===== src/rtl/latch_pkg.sv =====
// ============================================================================
// latch_pkg: register offsets and readback FSM encoding shared by the
// config latch write and readback paths.
// Revision: 1.0
// ============================================================================
`default_nettype none

package latch_pkg;

    localparam logic [5:0] ADDR_DATA_LO = 6'h08;
    localparam logic [5:0] ADDR_DATA_HI = 6'h0C;
    localparam logic [5:0] ADDR_RB_CMD  = 6'h10;

    typedef enum logic [1:0] {
        ST_IDLE   = 2'b00,
        ST_SELECT = 2'b01,
        ST_SETTLE = 2'b10,
        ST_DONE   = 2'b11
    } rb_state_e;

    function automatic int idx_bits(input int num_regs);
        return (num_regs > 16) ? 5 : ((num_regs > 8) ? 4 : 3);
    endfunction

endpackage

`default_nettype wire


===== src/rtl/latch_readback.sv =====
// ============================================================================
// latch_readback: selects one config latch, waits for the shared read bus to
// settle, captures 48 bits and serves them over a small CPU register window.
// Optional macro LATCH_READBACK_SCAN_EN: reading the high word auto-advances.
// Revision: 1.0
// ============================================================================
`default_nettype none

module latch_readback
    import latch_pkg::*;
#(
    parameter int NUM_REGS = 8
) (
    input  logic                clk,
    input  logic                rst_n,
    input  logic                write_req,
    input  logic                read_req,
    input  logic [5:0]          address,
    input  logic [31:0]         data_in,
    output logic [31:0]         data_out,
    input  logic [47:0]         latch_rdata,
    output logic [NUM_REGS-1:0] latch_sel,
    output logic                busy
);

    localparam int IDX_BITS = idx_bits(NUM_REGS);

    rb_state_e           state;
    rb_state_e           state_nxt;
    logic [IDX_BITS-1:0] index;
    logic [47:0]         buffer;
    logic                valid;
    logic                err;
    logic                scan_pend;
    logic                cmd_hit;
    logic                accept;
    logic                reject;
    logic                start;
    logic                sel_active;
    logic [31:0]         rd_mux;

    // Range is judged on the full write value so large indices are not
    // silently aliased onto a valid latch by truncation.
    assign cmd_hit    = write_req && (address == ADDR_RB_CMD) && (state == ST_IDLE) && !scan_pend;
    assign accept     = cmd_hit && (data_in < 32'(NUM_REGS));
    assign reject     = cmd_hit && !(data_in < 32'(NUM_REGS));
    assign start      = accept || scan_pend;
    assign busy       = (state != ST_IDLE);
    assign sel_active = (state == ST_SELECT) || (state == ST_SETTLE);

    always_ff @(posedge clk) begin
        if (!rst_n) begin
            state <= ST_IDLE;
        end else begin
            state <= state_nxt;
        end
    end

    always_comb begin
        state_nxt = state;
        case (state)
            ST_IDLE:   if (start) state_nxt = ST_SELECT;
            ST_SELECT: state_nxt = ST_SETTLE;
            ST_SETTLE: state_nxt = ST_DONE;
            ST_DONE:   state_nxt = ST_IDLE;
            default:   state_nxt = ST_IDLE;
        endcase
    end

    always_comb begin
        latch_sel = '0;
        for (int i = 0; i < NUM_REGS; i++) begin
            latch_sel[i] = sel_active && (index == IDX_BITS'(i));
        end
    end

    always_comb begin
        rd_mux = 32'h0;
        case (address)
            ADDR_DATA_LO: rd_mux = buffer[31:0];
            ADDR_DATA_HI: rd_mux = {16'h0, buffer[47:32]};
            ADDR_RB_CMD:  rd_mux = {busy, valid, err, 24'h0, 5'(index)};
            default:      rd_mux = 32'h0;
        endcase
    end

`ifdef LATCH_READBACK_SCAN_EN
    logic scan_hit;
    assign scan_hit = read_req && (address == ADDR_DATA_HI) && (state == ST_IDLE)
                      && valid && !cmd_hit && !scan_pend;
`else
    assign scan_pend = 1'b0;
`endif

    always_ff @(posedge clk) begin
        if (!rst_n) begin
            index    <= '0;
            buffer   <= '0;
            valid    <= 1'b0;
            err      <= 1'b0;
            data_out <= 32'h0;
        end else begin
            if (accept) begin
                index <= data_in[IDX_BITS-1:0];
                err   <= 1'b0;
                valid <= 1'b0;
            end else if (reject) begin
                err   <= 1'b1;
                valid <= 1'b0;
            end
`ifdef LATCH_READBACK_SCAN_EN
            // The auto-started sequence behaves like a fresh accept.
            if (scan_hit) begin
                index <= (index == IDX_BITS'(NUM_REGS - 1)) ? '0 : index + IDX_BITS'(1);
            end else if (scan_pend) begin
                err   <= 1'b0;
                valid <= 1'b0;
            end
`endif
            if (state == ST_SETTLE) begin
                buffer <= latch_rdata;
                valid  <= 1'b1;
            end
            if (read_req) begin
                data_out <= rd_mux;
            end
        end
    end

`ifdef LATCH_READBACK_SCAN_EN
    always_ff @(posedge clk) begin
        if (!rst_n) begin
            scan_pend <= 1'b0;
        end else begin
            scan_pend <= scan_hit;
        end
    end
`endif

endmodule

`default_nettype wire


===== config.mk =====
export PLATFORM = asap7
export DESIGN_NAME = latch_readback
export DESIGN_NICKNAME = d
export VERILOG_FILES = /design/src/rtl/latch_pkg.sv /design/src/rtl/latch_readback.sv
export SDC_FILE = /design/constraint.sdc
export NUM_CORES = 1
export LEC_CHECK = 0
export ABC_AREA = 1
export BUFFER_PORTS_ARGS = -buffer_cell BUFx2_ASAP7_75t_R
export CAP_MARGIN = 15
export CORE_MARGIN = 1.2
export CORE_UTILIZATION = 45
export CORNER = BC
export CTS_BUF_LIST = BUFx8_ASAP7_75t_R
export DETAILED_ROUTE_END_ITERATION = 10
export PLACE_DENSITY = 0.8
export RECOVER_POWER = 50
export SKIP_CTS_REPAIR_TIMING = 1
export SLEW_MARGIN = 20
export SYNTH_ARGS = -nofsm -noshare
export SYNTH_HDL_FRONTEND = slang
export SYNTH_SLANG_ARGS = --single-unit

===== constraint.sdc =====
# times in ps, capacitances in fF
create_clock -name clk -period 210 [get_ports clk]
set_input_delay 31.5 -clock clk [delete_from_list [all_inputs] [get_ports clk]]
set_output_delay 31.5 -clock clk [all_outputs]
set_load 5 [all_outputs]

==> impl_metrics.env, run 1 <==
export IMPL_crit_reg2reg_launch="state[1]"
export IMPL_drv_slew=0
export IMPL_cp_max_fo=8
export IMPL_timing_worst_slew_pin_value_ps=215
export IMPL_core_sq_um=132
export IMPL_avgSynthCellArea_sq_um=0.128
export IMPL_synthFlopType="DFFHQNx1"
export IMPL_power_leakage_nw=44.3
export IMPL_timing_max_cap_violations=0
export IMPL_cts_buffer_depth=2
export IMPL_gp_congestion=0.537
export IMPL_start_kind="register"
export IMPL_grt_max_degree=49
export IMPL_yosys_warnings=1
export IMPL_hold_depth=3
export IMPL_min_path_type="input pin to register"
export IMPL_n_antenna_cell=0
export IMPL_fin_cells=695
export IMPL_rrSetupSlack_ps=44
export IMPL_place_inst=679
export IMPL_clockRootBuffer="BUFx8"
export IMPL_start_util_pct=46.8
export IMPL_status="complete, no violations"
export IMPL_clk_latency_ps=41
export IMPL_setup_violations=0
export IMPL_power_mw=1.28
export IMPL_grt_pass1_vias=4524
export IMPL_vias_per_cell=6.42
export IMPL_grt_setup_unrepaired="no"
export IMPL_first_pass_iters=4
export IMPL_synth_seq_cells=87
export IMPL_required_ps=179
export IMPL_drc=0
export IMPL_portBuffers=130
export IMPL_hpwl_um=958
export IMPL_die_x_um=14.1
export IMPL_grt_overflow_total=0
export IMPL_syn_area_sq_um=61.6
export IMPL_endpoint_kind="primary output"
export IMPL_fmax_mhz=4910
export IMPL_routed_wl_mm=1.26
export IMPL_wl_per_cell_um=1.82
export IMPL_yosysMostFrequentCell="DFFHQNx1"
export IMPL_ios=131
export IMPL_final_layout_size_suffix_gt1_share_pct=44.7
export IMPL_final_util_pct=56.5
export IMPL_layout_nets=696
export IMPL_hold_end="index[1]"
export IMPL_finalHoldViolCount=0
export IMPL_track_usage_pct=7.99
export IMPL_crit_arrival_ps=172
export IMPL_r2r_end="buffer[17]"
export IMPL_r2r_cells=6
export IMPL_vdd_drop_max_v=0.00517
export IMPL_synthArstFlopShare_pct=0
export IMPL_vias=4461
export IMPL_syn_nets=572
export IMPL_synthCells=482
export IMPL_synthTopCellsByCount="DFFHQNx1 (87), NAND2x1 (81), INVx1 (59), NOR2x1 (50), OA211x2 (48)"
export IMPL_synth_top_area_share_pct=41.2
export IMPL_power_density_nw_per_um2=17200
export IMPL_clk_pin_slew_ps=13
export IMPL_yosys_top_cells_area="DFFHQNx1 (41%), NAND2x1 (11%), OA211x2 (9.1%)"
export IMPL_syn_to_final_growth_pct=20.6
export IMPL_die_area_sq_um=199
export IMPL_fin_crit_ps=204
export IMPL_grt_pass1_wl_mm=2.03
export IMPL_cts_buffers=9
export IMPL_ys_seq_area_share_pct=41.2
export IMPL_skew_ps=2.28
export IMPL_clock_sinks=87
export IMPL_die_h_um=14.1
export IMPL_cts_max_level=3
export IMPL_finalCritPeriodShare_pct=96.9
export IMPL_criticalPathCategory="register to primary output"
export IMPL_yosys_cell_types_count=28
export IMPL_synth_largest_area_cell="DFFHQNx1"
export IMPL_slew_headroom_pct=32.7
export IMPL_cts_tree="built"
export IMPL_fp_row_count=42
export IMPL_drtIter0Drc=78
export IMPL_ant_nets=0
export IMPL_min_from="data_in[1]"
==> logic make-up after synthesis <==
| logic type | Yosys count | synth area share, % |
|---|---|---|
| buffers and inverters | 92 | 8.99 |
| xor gates and xnor gates | 1 | 0.260 |
| DFF | 87 | 41.2 |
| AOI/OAI and AO/OA | 143 | 25.2 |
| and+or+nand+nor | 159 | 24.4 |
==> cell usage in the layout (no fill, tap or decap), types with 3 or more instances in the layout <==
cell,netlist,routed
BUFx6f,6,3
DFFHQNx1,87,87
AND4x1,8,8
BUFx3,4,8
INVx1,59,58
BUFx2,17,131
NAND2x2,4,3
AND2x2,3,3
OA21x2,47,47
OAI21x1,3,3
NOR2x1,50,50
AOI21x1,23,23
OA211x2,48,48
INVx2,3,7
NAND3x1,4,4
AO21x1,19,19
BUFx8,0,11
NAND2x1,81,82
==> worst max path at each step <==
stage	start	cells past startpoint	to
finish	state[1]	4	latch_sel[0]
global route	state[1]	4	latch_sel[3]
CTS	state[1]	4	latch_sel[6]
detailed placement	address[2]	6	data_out[9]
global placement	address[2]	6	data_out[11]
floorplan	state[0]	3	latch_sel[0]
==> registers in the layout (all words and copies together), names as in the netlist <==
signal    flops
state         2
buffer       48
index         3
data_out     32
valid         1
err           1
==> power breakdown <==
part	total [mW]	internal, mW	leakage, nW	switching (mW)
clock network	0.477	0.248	1.94	0.229
registers	0.641	0.636	14.3	0.00510
logic	0.159	0.0757	28.1	0.0836
==> through the flow <==
stage               worst slack [ps]  hold WS [ps]  area [sq um]  setup TNS [ps]
floorplan                       40.6          38.5          61.6               0
CTS                            -5.09          7.97          74.4           -33.0
global route                   0.356          6.66          74.3               0
finish                          6.43          8.50          74.3               0
detailed placement              32.1          45.7          72.1               0
global placement                34.4          45.3          72.1               0
==> cell type report <==
| cell class | count | area [sq um] |
|---|---|---|
| repair buffers | 142 | 10.7 |
| fillers | 696 | 57.3 |
| clock buffers | 11 | 1.92 |
| well taps | 84 | 2.45 |
| inverters | 63 | 2.86 |
| clock inverters | 5 | 0.379 |
| flip-flops and latches | 87 | 25.4 |
| multi-input cells | 303 | 30.7 |
==> per-layer routing <==
metal / up-vias / wire (um) / track usage (%)
M6: 0 / 0 / 0
M3: 246 / 566 / 15.0
M4: 77 / 150 / 4.51
M7: - / 0 / 0
M1: 1825 / - / -
M5: 0 / 79 / 3.96
M2: 2313 / 468 / 16.0
==> critical path, cell delays in order, from the launching register on <==
cell      delay (ps)
DFFHQNx1          41
XNOR2x2           30
INVx2             13
AND4x1            24
BUFx2             20
(Power assumes the default switching activity.)
==> inputs of run 2 (changes only) <==
--- a/config.mk
+++ b/config.mk
@@ -5,7 +5,6 @@
 export SDC_FILE = /design/constraint.sdc
 export NUM_CORES = 1
 export LEC_CHECK = 0
-export ABC_AREA = 1
 export BUFFER_PORTS_ARGS = -buffer_cell BUFx2_ASAP7_75t_R
 export CAP_MARGIN = 15
 export CORE_MARGIN = 1.2
@@ -13,7 +12,7 @@
 export CORNER = BC
 export CTS_BUF_LIST = BUFx8_ASAP7_75t_R
 export DETAILED_ROUTE_END_ITERATION = 10
-export PLACE_DENSITY = 0.8
+export PLACE_DENSITY = 0.81
 export RECOVER_POWER = 50
 export SKIP_CTS_REPAIR_TIMING = 1
 export SLEW_MARGIN = 20
==> impl_metrics.env, run 2 <==
export IMPL_hold_depth=3
export IMPL_finalHoldViolCount=0
export IMPL_slew_headroom_pct=71.5
export IMPL_drc=0
export IMPL_grt_setup_unrepaired="yes"
export IMPL_grt_pass1_wl_mm=1.88
export IMPL_portBuffers=130
export IMPL_endpoint_kind="primary output"
export IMPL_vias_per_cell=6.67
export IMPL_pre_cts_slack_ps=13.0
export IMPL_cts_max_level=3
export IMPL_top_register="buffer"
export IMPL_status="complete, no violations"
export IMPL_core_sq_um=120
export IMPL_finalCritPeriodShare_pct=98.1
export IMPL_ant_nets=0
export IMPL_die_x_um=13.6
export IMPL_fin_crit_ps=206
export IMPL_most_common_layout_cells="BUFx2 (125), DFFHQNx1 (85), OA211x2 (66)"
export IMPL_layout_commonest_cell="BUFx2"
export IMPL_start_util_pct=46.8
export IMPL_gp_congestion=0.537
export IMPL_vias=4190
export IMPL_yosys_warnings=1
export IMPL_criticalPathCategory="register to primary output"
export IMPL_drtIter0Drc=156
export IMPL_cts_buffers=9
export IMPL_crit_reg2reg_launch="state[1]"
export IMPL_clk_latency_ps=41
export IMPL_timing_max_cap_violations=0
export IMPL_synthTopCellsByCount="DFFHQNx1 (87), OA211x2 (66), INVx1 (56), NAND2x1 (54), BUFx2 (31)"
export IMPL_power_mw=1.18
export IMPL_fmax_mhz=4860
export IMPL_syn_to_final_growth_pct=22.9
export IMPL_final_layout_size_suffix_gt1_share_pct=47.8
export IMPL_finalInstanceArea_sq_um=69.1
export IMPL_power_density_nw_per_um2=17100
export IMPL_drv_slew=0
export IMPL_cts_buffer_depth=2
export IMPL_r2r_end="index[2]"
export IMPL_crit_arrival_ps=174
export IMPL_cts_tree="built"
export IMPL_synthFlopType="DFFHQNx1"
export IMPL_synth_top_area_share_pct=45.1
export IMPL_skew_ps=2.48
export IMPL_crit_start="state[0]"
export IMPL_routed_wl_mm=1.21
export IMPL_top_regs="buffer: 48 flops, data_out: 32 flops, index: 3 flops"
export IMPL_start_kind="register"
export IMPL_layout_nets=633
export IMPL_grt_pass1_vias=4137
export IMPL_grt_max_degree=45
export IMPL_n_antenna_cell=0
export IMPL_clk_pin_slew_ps=13
export IMPL_fp_row_count=40
export IMPL_die_h_um=13.6
export IMPL_synthArstFlopShare_pct=0
export IMPL_vdd_drop_max_v=0.00832
export IMPL_timing_worst_slew_pin_value_ps=91.3
export IMPL_min_path_type="input pin to register"
export IMPL_clock_sinks=87
export IMPL_ys_seq_area_share_pct=45.1
export IMPL_setup_violations=0
export IMPL_die_area_sq_um=184
export IMPL_power_leakage_nw=43.5
export IMPL_largest_reg_flops=48
export IMPL_syn_nets=509
export IMPL_yosys_top_cells_area="DFFHQNx1 (45%), OA211x2 (14%), NAND2x1 (8.4%)"
export IMPL_ios=131
export IMPL_yosysMostFrequentCell="DFFHQNx1"
export IMPL_yosys_cell_types_count=24
export IMPL_cp_cell_sequence="XOR2x2 > AND2x2 > AND3x1 > BUFx3"
export IMPL_avgSynthCellArea_sq_um=0.134
export IMPL_hpwl_um=907
export IMPL_synthCells=419
export IMPL_r2r_cells=7
export IMPL_final_util_pct=57.5
export IMPL_slowest_delay_ps=48
export IMPL_grt_overflow_total=0
export IMPL_cp_slowest_cell="DFFHQNx2"
export IMPL_dpl_instance_area_sq_um=66.4
export IMPL_syn_area_sq_um=56.3
export IMPL_synth_largest_area_cell="DFFHQNx1"
export IMPL_first_pass_iters=4
export IMPL_track_usage_pct=7.91
export IMPL_synth_seq_cells=87
export IMPL_critPathCapture="latch_sel[5]"
export IMPL_rrSetupSlack_ps=16
export IMPL_required_ps=179
export IMPL_cp_max_fo=4
export IMPL_clockRootBuffer="BUFx8"
export IMPL_wl_per_cell_um=1.92
export IMPL_worst_slack_ps=4.04
==> run 2: cell count changes after synthesis, moves of 18 or more <==
cell / previous run / this run
AOI21x1: 23 / 2
NOR2x1: 50 / 17
AND3x1: 2 / 22
OA21x2: 47 / 15
OA211x2: 48 / 66
NAND2x1: 81 / 54
==> run 2: worst min path at each step <==
stage / to / slack (ps) / start
floorplan: index[0] / 39 / data_in[0]
global placement: data_out[0] / 41 / data_out[0]
detailed placement: data_out[0] / 41 / data_out[0]
CTS: index[2] / 9 / data_in[2]
global route: buffer[32] / 8 / latch_rdata[32]
finish: index[1] / 9 / data_in[1]
==> run 2: layout make-up <==
| class | count | area [sq um] |
|---|---|---|
| Multi-Input combinational cell | 240 | 25.6 |
| Fill cell | 589 | 51.0 |
| Timing Repair Buffer | 148 | 11.2 |
| Clock buffer | 10 | 1.75 |
| Sequential cell | 87 | 25.4 |
| Tap cell | 80 | 2.33 |
| Clock inverter | 6 | 0.350 |
| Inverter | 57 | 2.51 |
==> run 2: stage by stage <==
stage          setup TNS [ps]  std cells  hold slack [ps]
6_report                    0        628             9.46
5_1_grt                 -3.70        628             7.61
4_1_cts                 -87.0        622             8.78
3_5_place_dp                0        606             41.2
3_3_place_gp                0        606             41.4
2_1_floorplan               0        419             38.9
==> run 2: layer usage <==
layer	vias to the layer above	routed length (um)	GRT usage, %
M7	-	0	0
M6	0	0	0
M5	0	112	4.36
M4	92	119	3.02
M3	268	533	14.3
M2	2143	441	17.4
M1	1687	-	-
==> run 2: cells by family after synthesis <==
| group | after synthesis | share of synthesized area, % |
|---|---|---|
| and+or+nand+nor | 121 | 20.0 |
| DFF | 87 | 45.1 |
| AOI/OAI and AO/OA | 118 | 25.2 |
| buffers and inverters | 92 | 9.46 |
| xor gates and xnor gates | 1 | 0.285 |
==> run 2: where the power goes <==
part	internal, mW	switching (mW)	total (mW)
logic	0.0505	0.0523	0.103
registers	0.631	0.00502	0.637
clock network	0.225	0.216	0.441
total	0.907	0.274	1.18
==> run 2: critical path: cells and delay by family, from the launching register on <==
family | cells | cell delay [ps]
flops | 1 | 48
xor+xnor | 1 | 31
buf+inv | 1 | 17
simple gates | 2 | 37
==> inputs of run 3 (changes only) <==
--- a/config.mk
+++ b/config.mk
@@ -5,14 +5,15 @@
 export SDC_FILE = /design/constraint.sdc
 export NUM_CORES = 1
 export LEC_CHECK = 0
+export ABC_AREA = 1
 export BUFFER_PORTS_ARGS = -buffer_cell BUFx2_ASAP7_75t_R
 export CAP_MARGIN = 15
 export CORE_MARGIN = 1.2
-export CORE_UTILIZATION = 45
+export CORE_UTILIZATION = 59
 export CORNER = BC
 export CTS_BUF_LIST = BUFx8_ASAP7_75t_R
 export DETAILED_ROUTE_END_ITERATION = 10
-export PLACE_DENSITY = 0.81
+export PLACE_DENSITY = 0.95
 export RECOVER_POWER = 50
 export SKIP_CTS_REPAIR_TIMING = 1
 export SLEW_MARGIN = 20
==> impl_metrics.env, run 3 (same netlist as run 1, synthesis figures left out) <==
export IMPL_ios=131
export IMPL_hpwl_um=903
export IMPL_grt_pass1_wl_mm=1.99
export IMPL_hold_depth=3
export IMPL_wl_per_cell_um=1.75
export IMPL_syn_to_final_growth_pct=19.2
export IMPL_top_register="buffer"
export IMPL_drtIter0Drc=84
export IMPL_skew_ps=2.46
export IMPL_fmax_mhz=4970
export IMPL_vias=4511
export IMPL_clk_latency_ps=41
export IMPL_clock_sinks=87
export IMPL_endpoint_kind="primary output"
export IMPL_vdd_drop_max_v=0.00654
export IMPL_die_x_um=12.6
export IMPL_timing_max_cap_violations=0
export IMPL_r2r_end="buffer[2]"
export IMPL_place_inst=666
export IMPL_final_layout_size_suffix_gt1_share_pct=44.4
export IMPL_power_leakage_nw=43.8
export IMPL_die_area_sq_um=159
export IMPL_ant_nets=0
export IMPL_final_util_pct=72.5
export IMPL_core_sq_um=101
export IMPL_track_usage_pct=9.28
export IMPL_rrSetupSlack_ps=34
export IMPL_swShare_pct=25.7
export IMPL_top_regs="buffer: 48 flops, data_out: 32 flops, index: 3 flops"
export IMPL_start_util_pct=60.8
export IMPL_n_fill_cell=519
export IMPL_crit_arrival_ps=170
export IMPL_slew_headroom_pct=33.5
export IMPL_cp_max_fo=8
export IMPL_fp_row_count=37
export IMPL_cts_buffer_depth=2
export IMPL_r2r_cells=6
export IMPL_power_density_nw_per_um2=16900
export IMPL_cts_tree="built"
export IMPL_gp_congestion=0.551
export IMPL_grt_overflow_total=0
export IMPL_cts_max_level=3
export IMPL_p_seq_share_pct=51.7
export IMPL_power_mw=1.24
export IMPL_finalCritPeriodShare_pct=95.7
export IMPL_p_switching_mw=0.318
export IMPL_setup_violations=0
export IMPL_grt_setup_unrepaired="no"
export IMPL_largest_reg_flops=48
export IMPL_routed_wl_mm=1.19
export IMPL_p_int_mw=0.921
export IMPL_power_frac_comb_pct=12.7
export IMPL_drc=0
export IMPL_layout_commonest_cell="BUFx2"
export IMPL_n_antenna_cell=0
export IMPL_layout_nets=694
export IMPL_hold_end="index[0]"
export IMPL_clockRootBuffer="BUFx8"
export IMPL_required_ps=179
export IMPL_crit_reg2reg_launch="state[1]"
export IMPL_whs_ps=8.81
export IMPL_timing_worst_slew_pin_value_ps=213
export IMPL_first_pass_iters=4
export IMPL_criticalPathCategory="register to primary output"
export IMPL_min_from="data_in[0]"
export IMPL_fin_cells=682
export IMPL_drv_slew=0
export IMPL_fin_crit_ps=201
export IMPL_finalHoldViolCount=0
export IMPL_status="complete, no violations"
export IMPL_most_common_layout_cells="BUFx2 (132), DFFHQNx1 (86), NAND2x1 (82)"
export IMPL_start_kind="register"
export IMPL_min_path_type="input pin to register"
export IMPL_cts_buffers=9
export IMPL_grt_pass1_vias=4529
export IMPL_portBuffers=130
export IMPL_clk_pin_slew_ps=13
export IMPL_die_h_um=12.6
export IMPL_clkPwrFrac_pct=35.5
export IMPL_grt_max_degree=65
export IMPL_vias_per_cell=6.61
-- run 3: cell types whose count changed in the layout (fill, tap and decap cells not counted), sizes merged, moves of 13 or more --
cell	previous run	this run
NOR2	17	51
OA21	15	47
NAND2	54	85
AOI21	2	23
OA211	66	48
AND3	22	5
OAI22	16	1
OR4	13	0
-- run 3: metal layers --
layer | track usage (%) | vias up | wire length [um]
M1 | - | 1820 | -
M2 | 19.0 | 2302 | 427
M3 | 18.6 | 293 | 563
M4 | 2.78 | 96 | 114
M5 | 4.93 | 0 | 89
M6 | 0 | 0 | 0
M7 | 0 | - | 0
-- run 3: final cells by class --
type                       instances  area (sq um)  share of cell area [%]
timing repair buffer             140          10.4                    14.1
sequential                        87          25.4                    34.5
multi-input combinational        303          30.7                    41.7
tap                               74          2.16                    2.94
inverter                          63          2.86                    3.89
clock inverter                     6         0.467                   0.635
clock buffer                       9          1.57                    2.14
-- run 3: power groups by stage --
stage | Clock (mW) | Sequential [mW] | Combinational (mW)
floorplan | 0 | 0.661 | 0.0956
global placement | 0 | 0.661 | 0.157
detailed placement | 0 | 0.661 | 0.158
CTS | 0.441 | 0.642 | 0.159
global route | 0.457 | 0.641 | 0.164
finish | 0.440 | 0.641 | 0.158
-- run 3: worst max-delay path, stage by stage, from the launching register on --
cell and delay [ps]:
DFFHQNx1 42, XNOR2x2 30, INVx2 13, AND4x1 23, BUFx2 20
-- run 3: worst max path at each step --
stage,endpoint,start,slack [ps],cells past startpoint
finish,latch_sel[1],state[0],9,4
floorplan,latch_sel[0],state[0],41,3
global route,latch_sel[5],state[0],4,4
CTS,latch_sel[1],state[1],-15,4
global placement,latch_sel[0],state[1],33,4
detailed placement,latch_sel[1],state[1],31,4
-- run 3: per-stage QoR --
stage | area [sq um] | setup slack, ps | setup TNS [ps]
floorplan | 61.6 | 40.6 | 0
global placement | 71.4 | 33.1 | 0
detailed placement | 71.4 | 30.5 | 0
CTS | 73.5 | -14.8 | -114
global route | 73.5 | 4.08 | 0
finish | 73.5 | 8.95 | 0
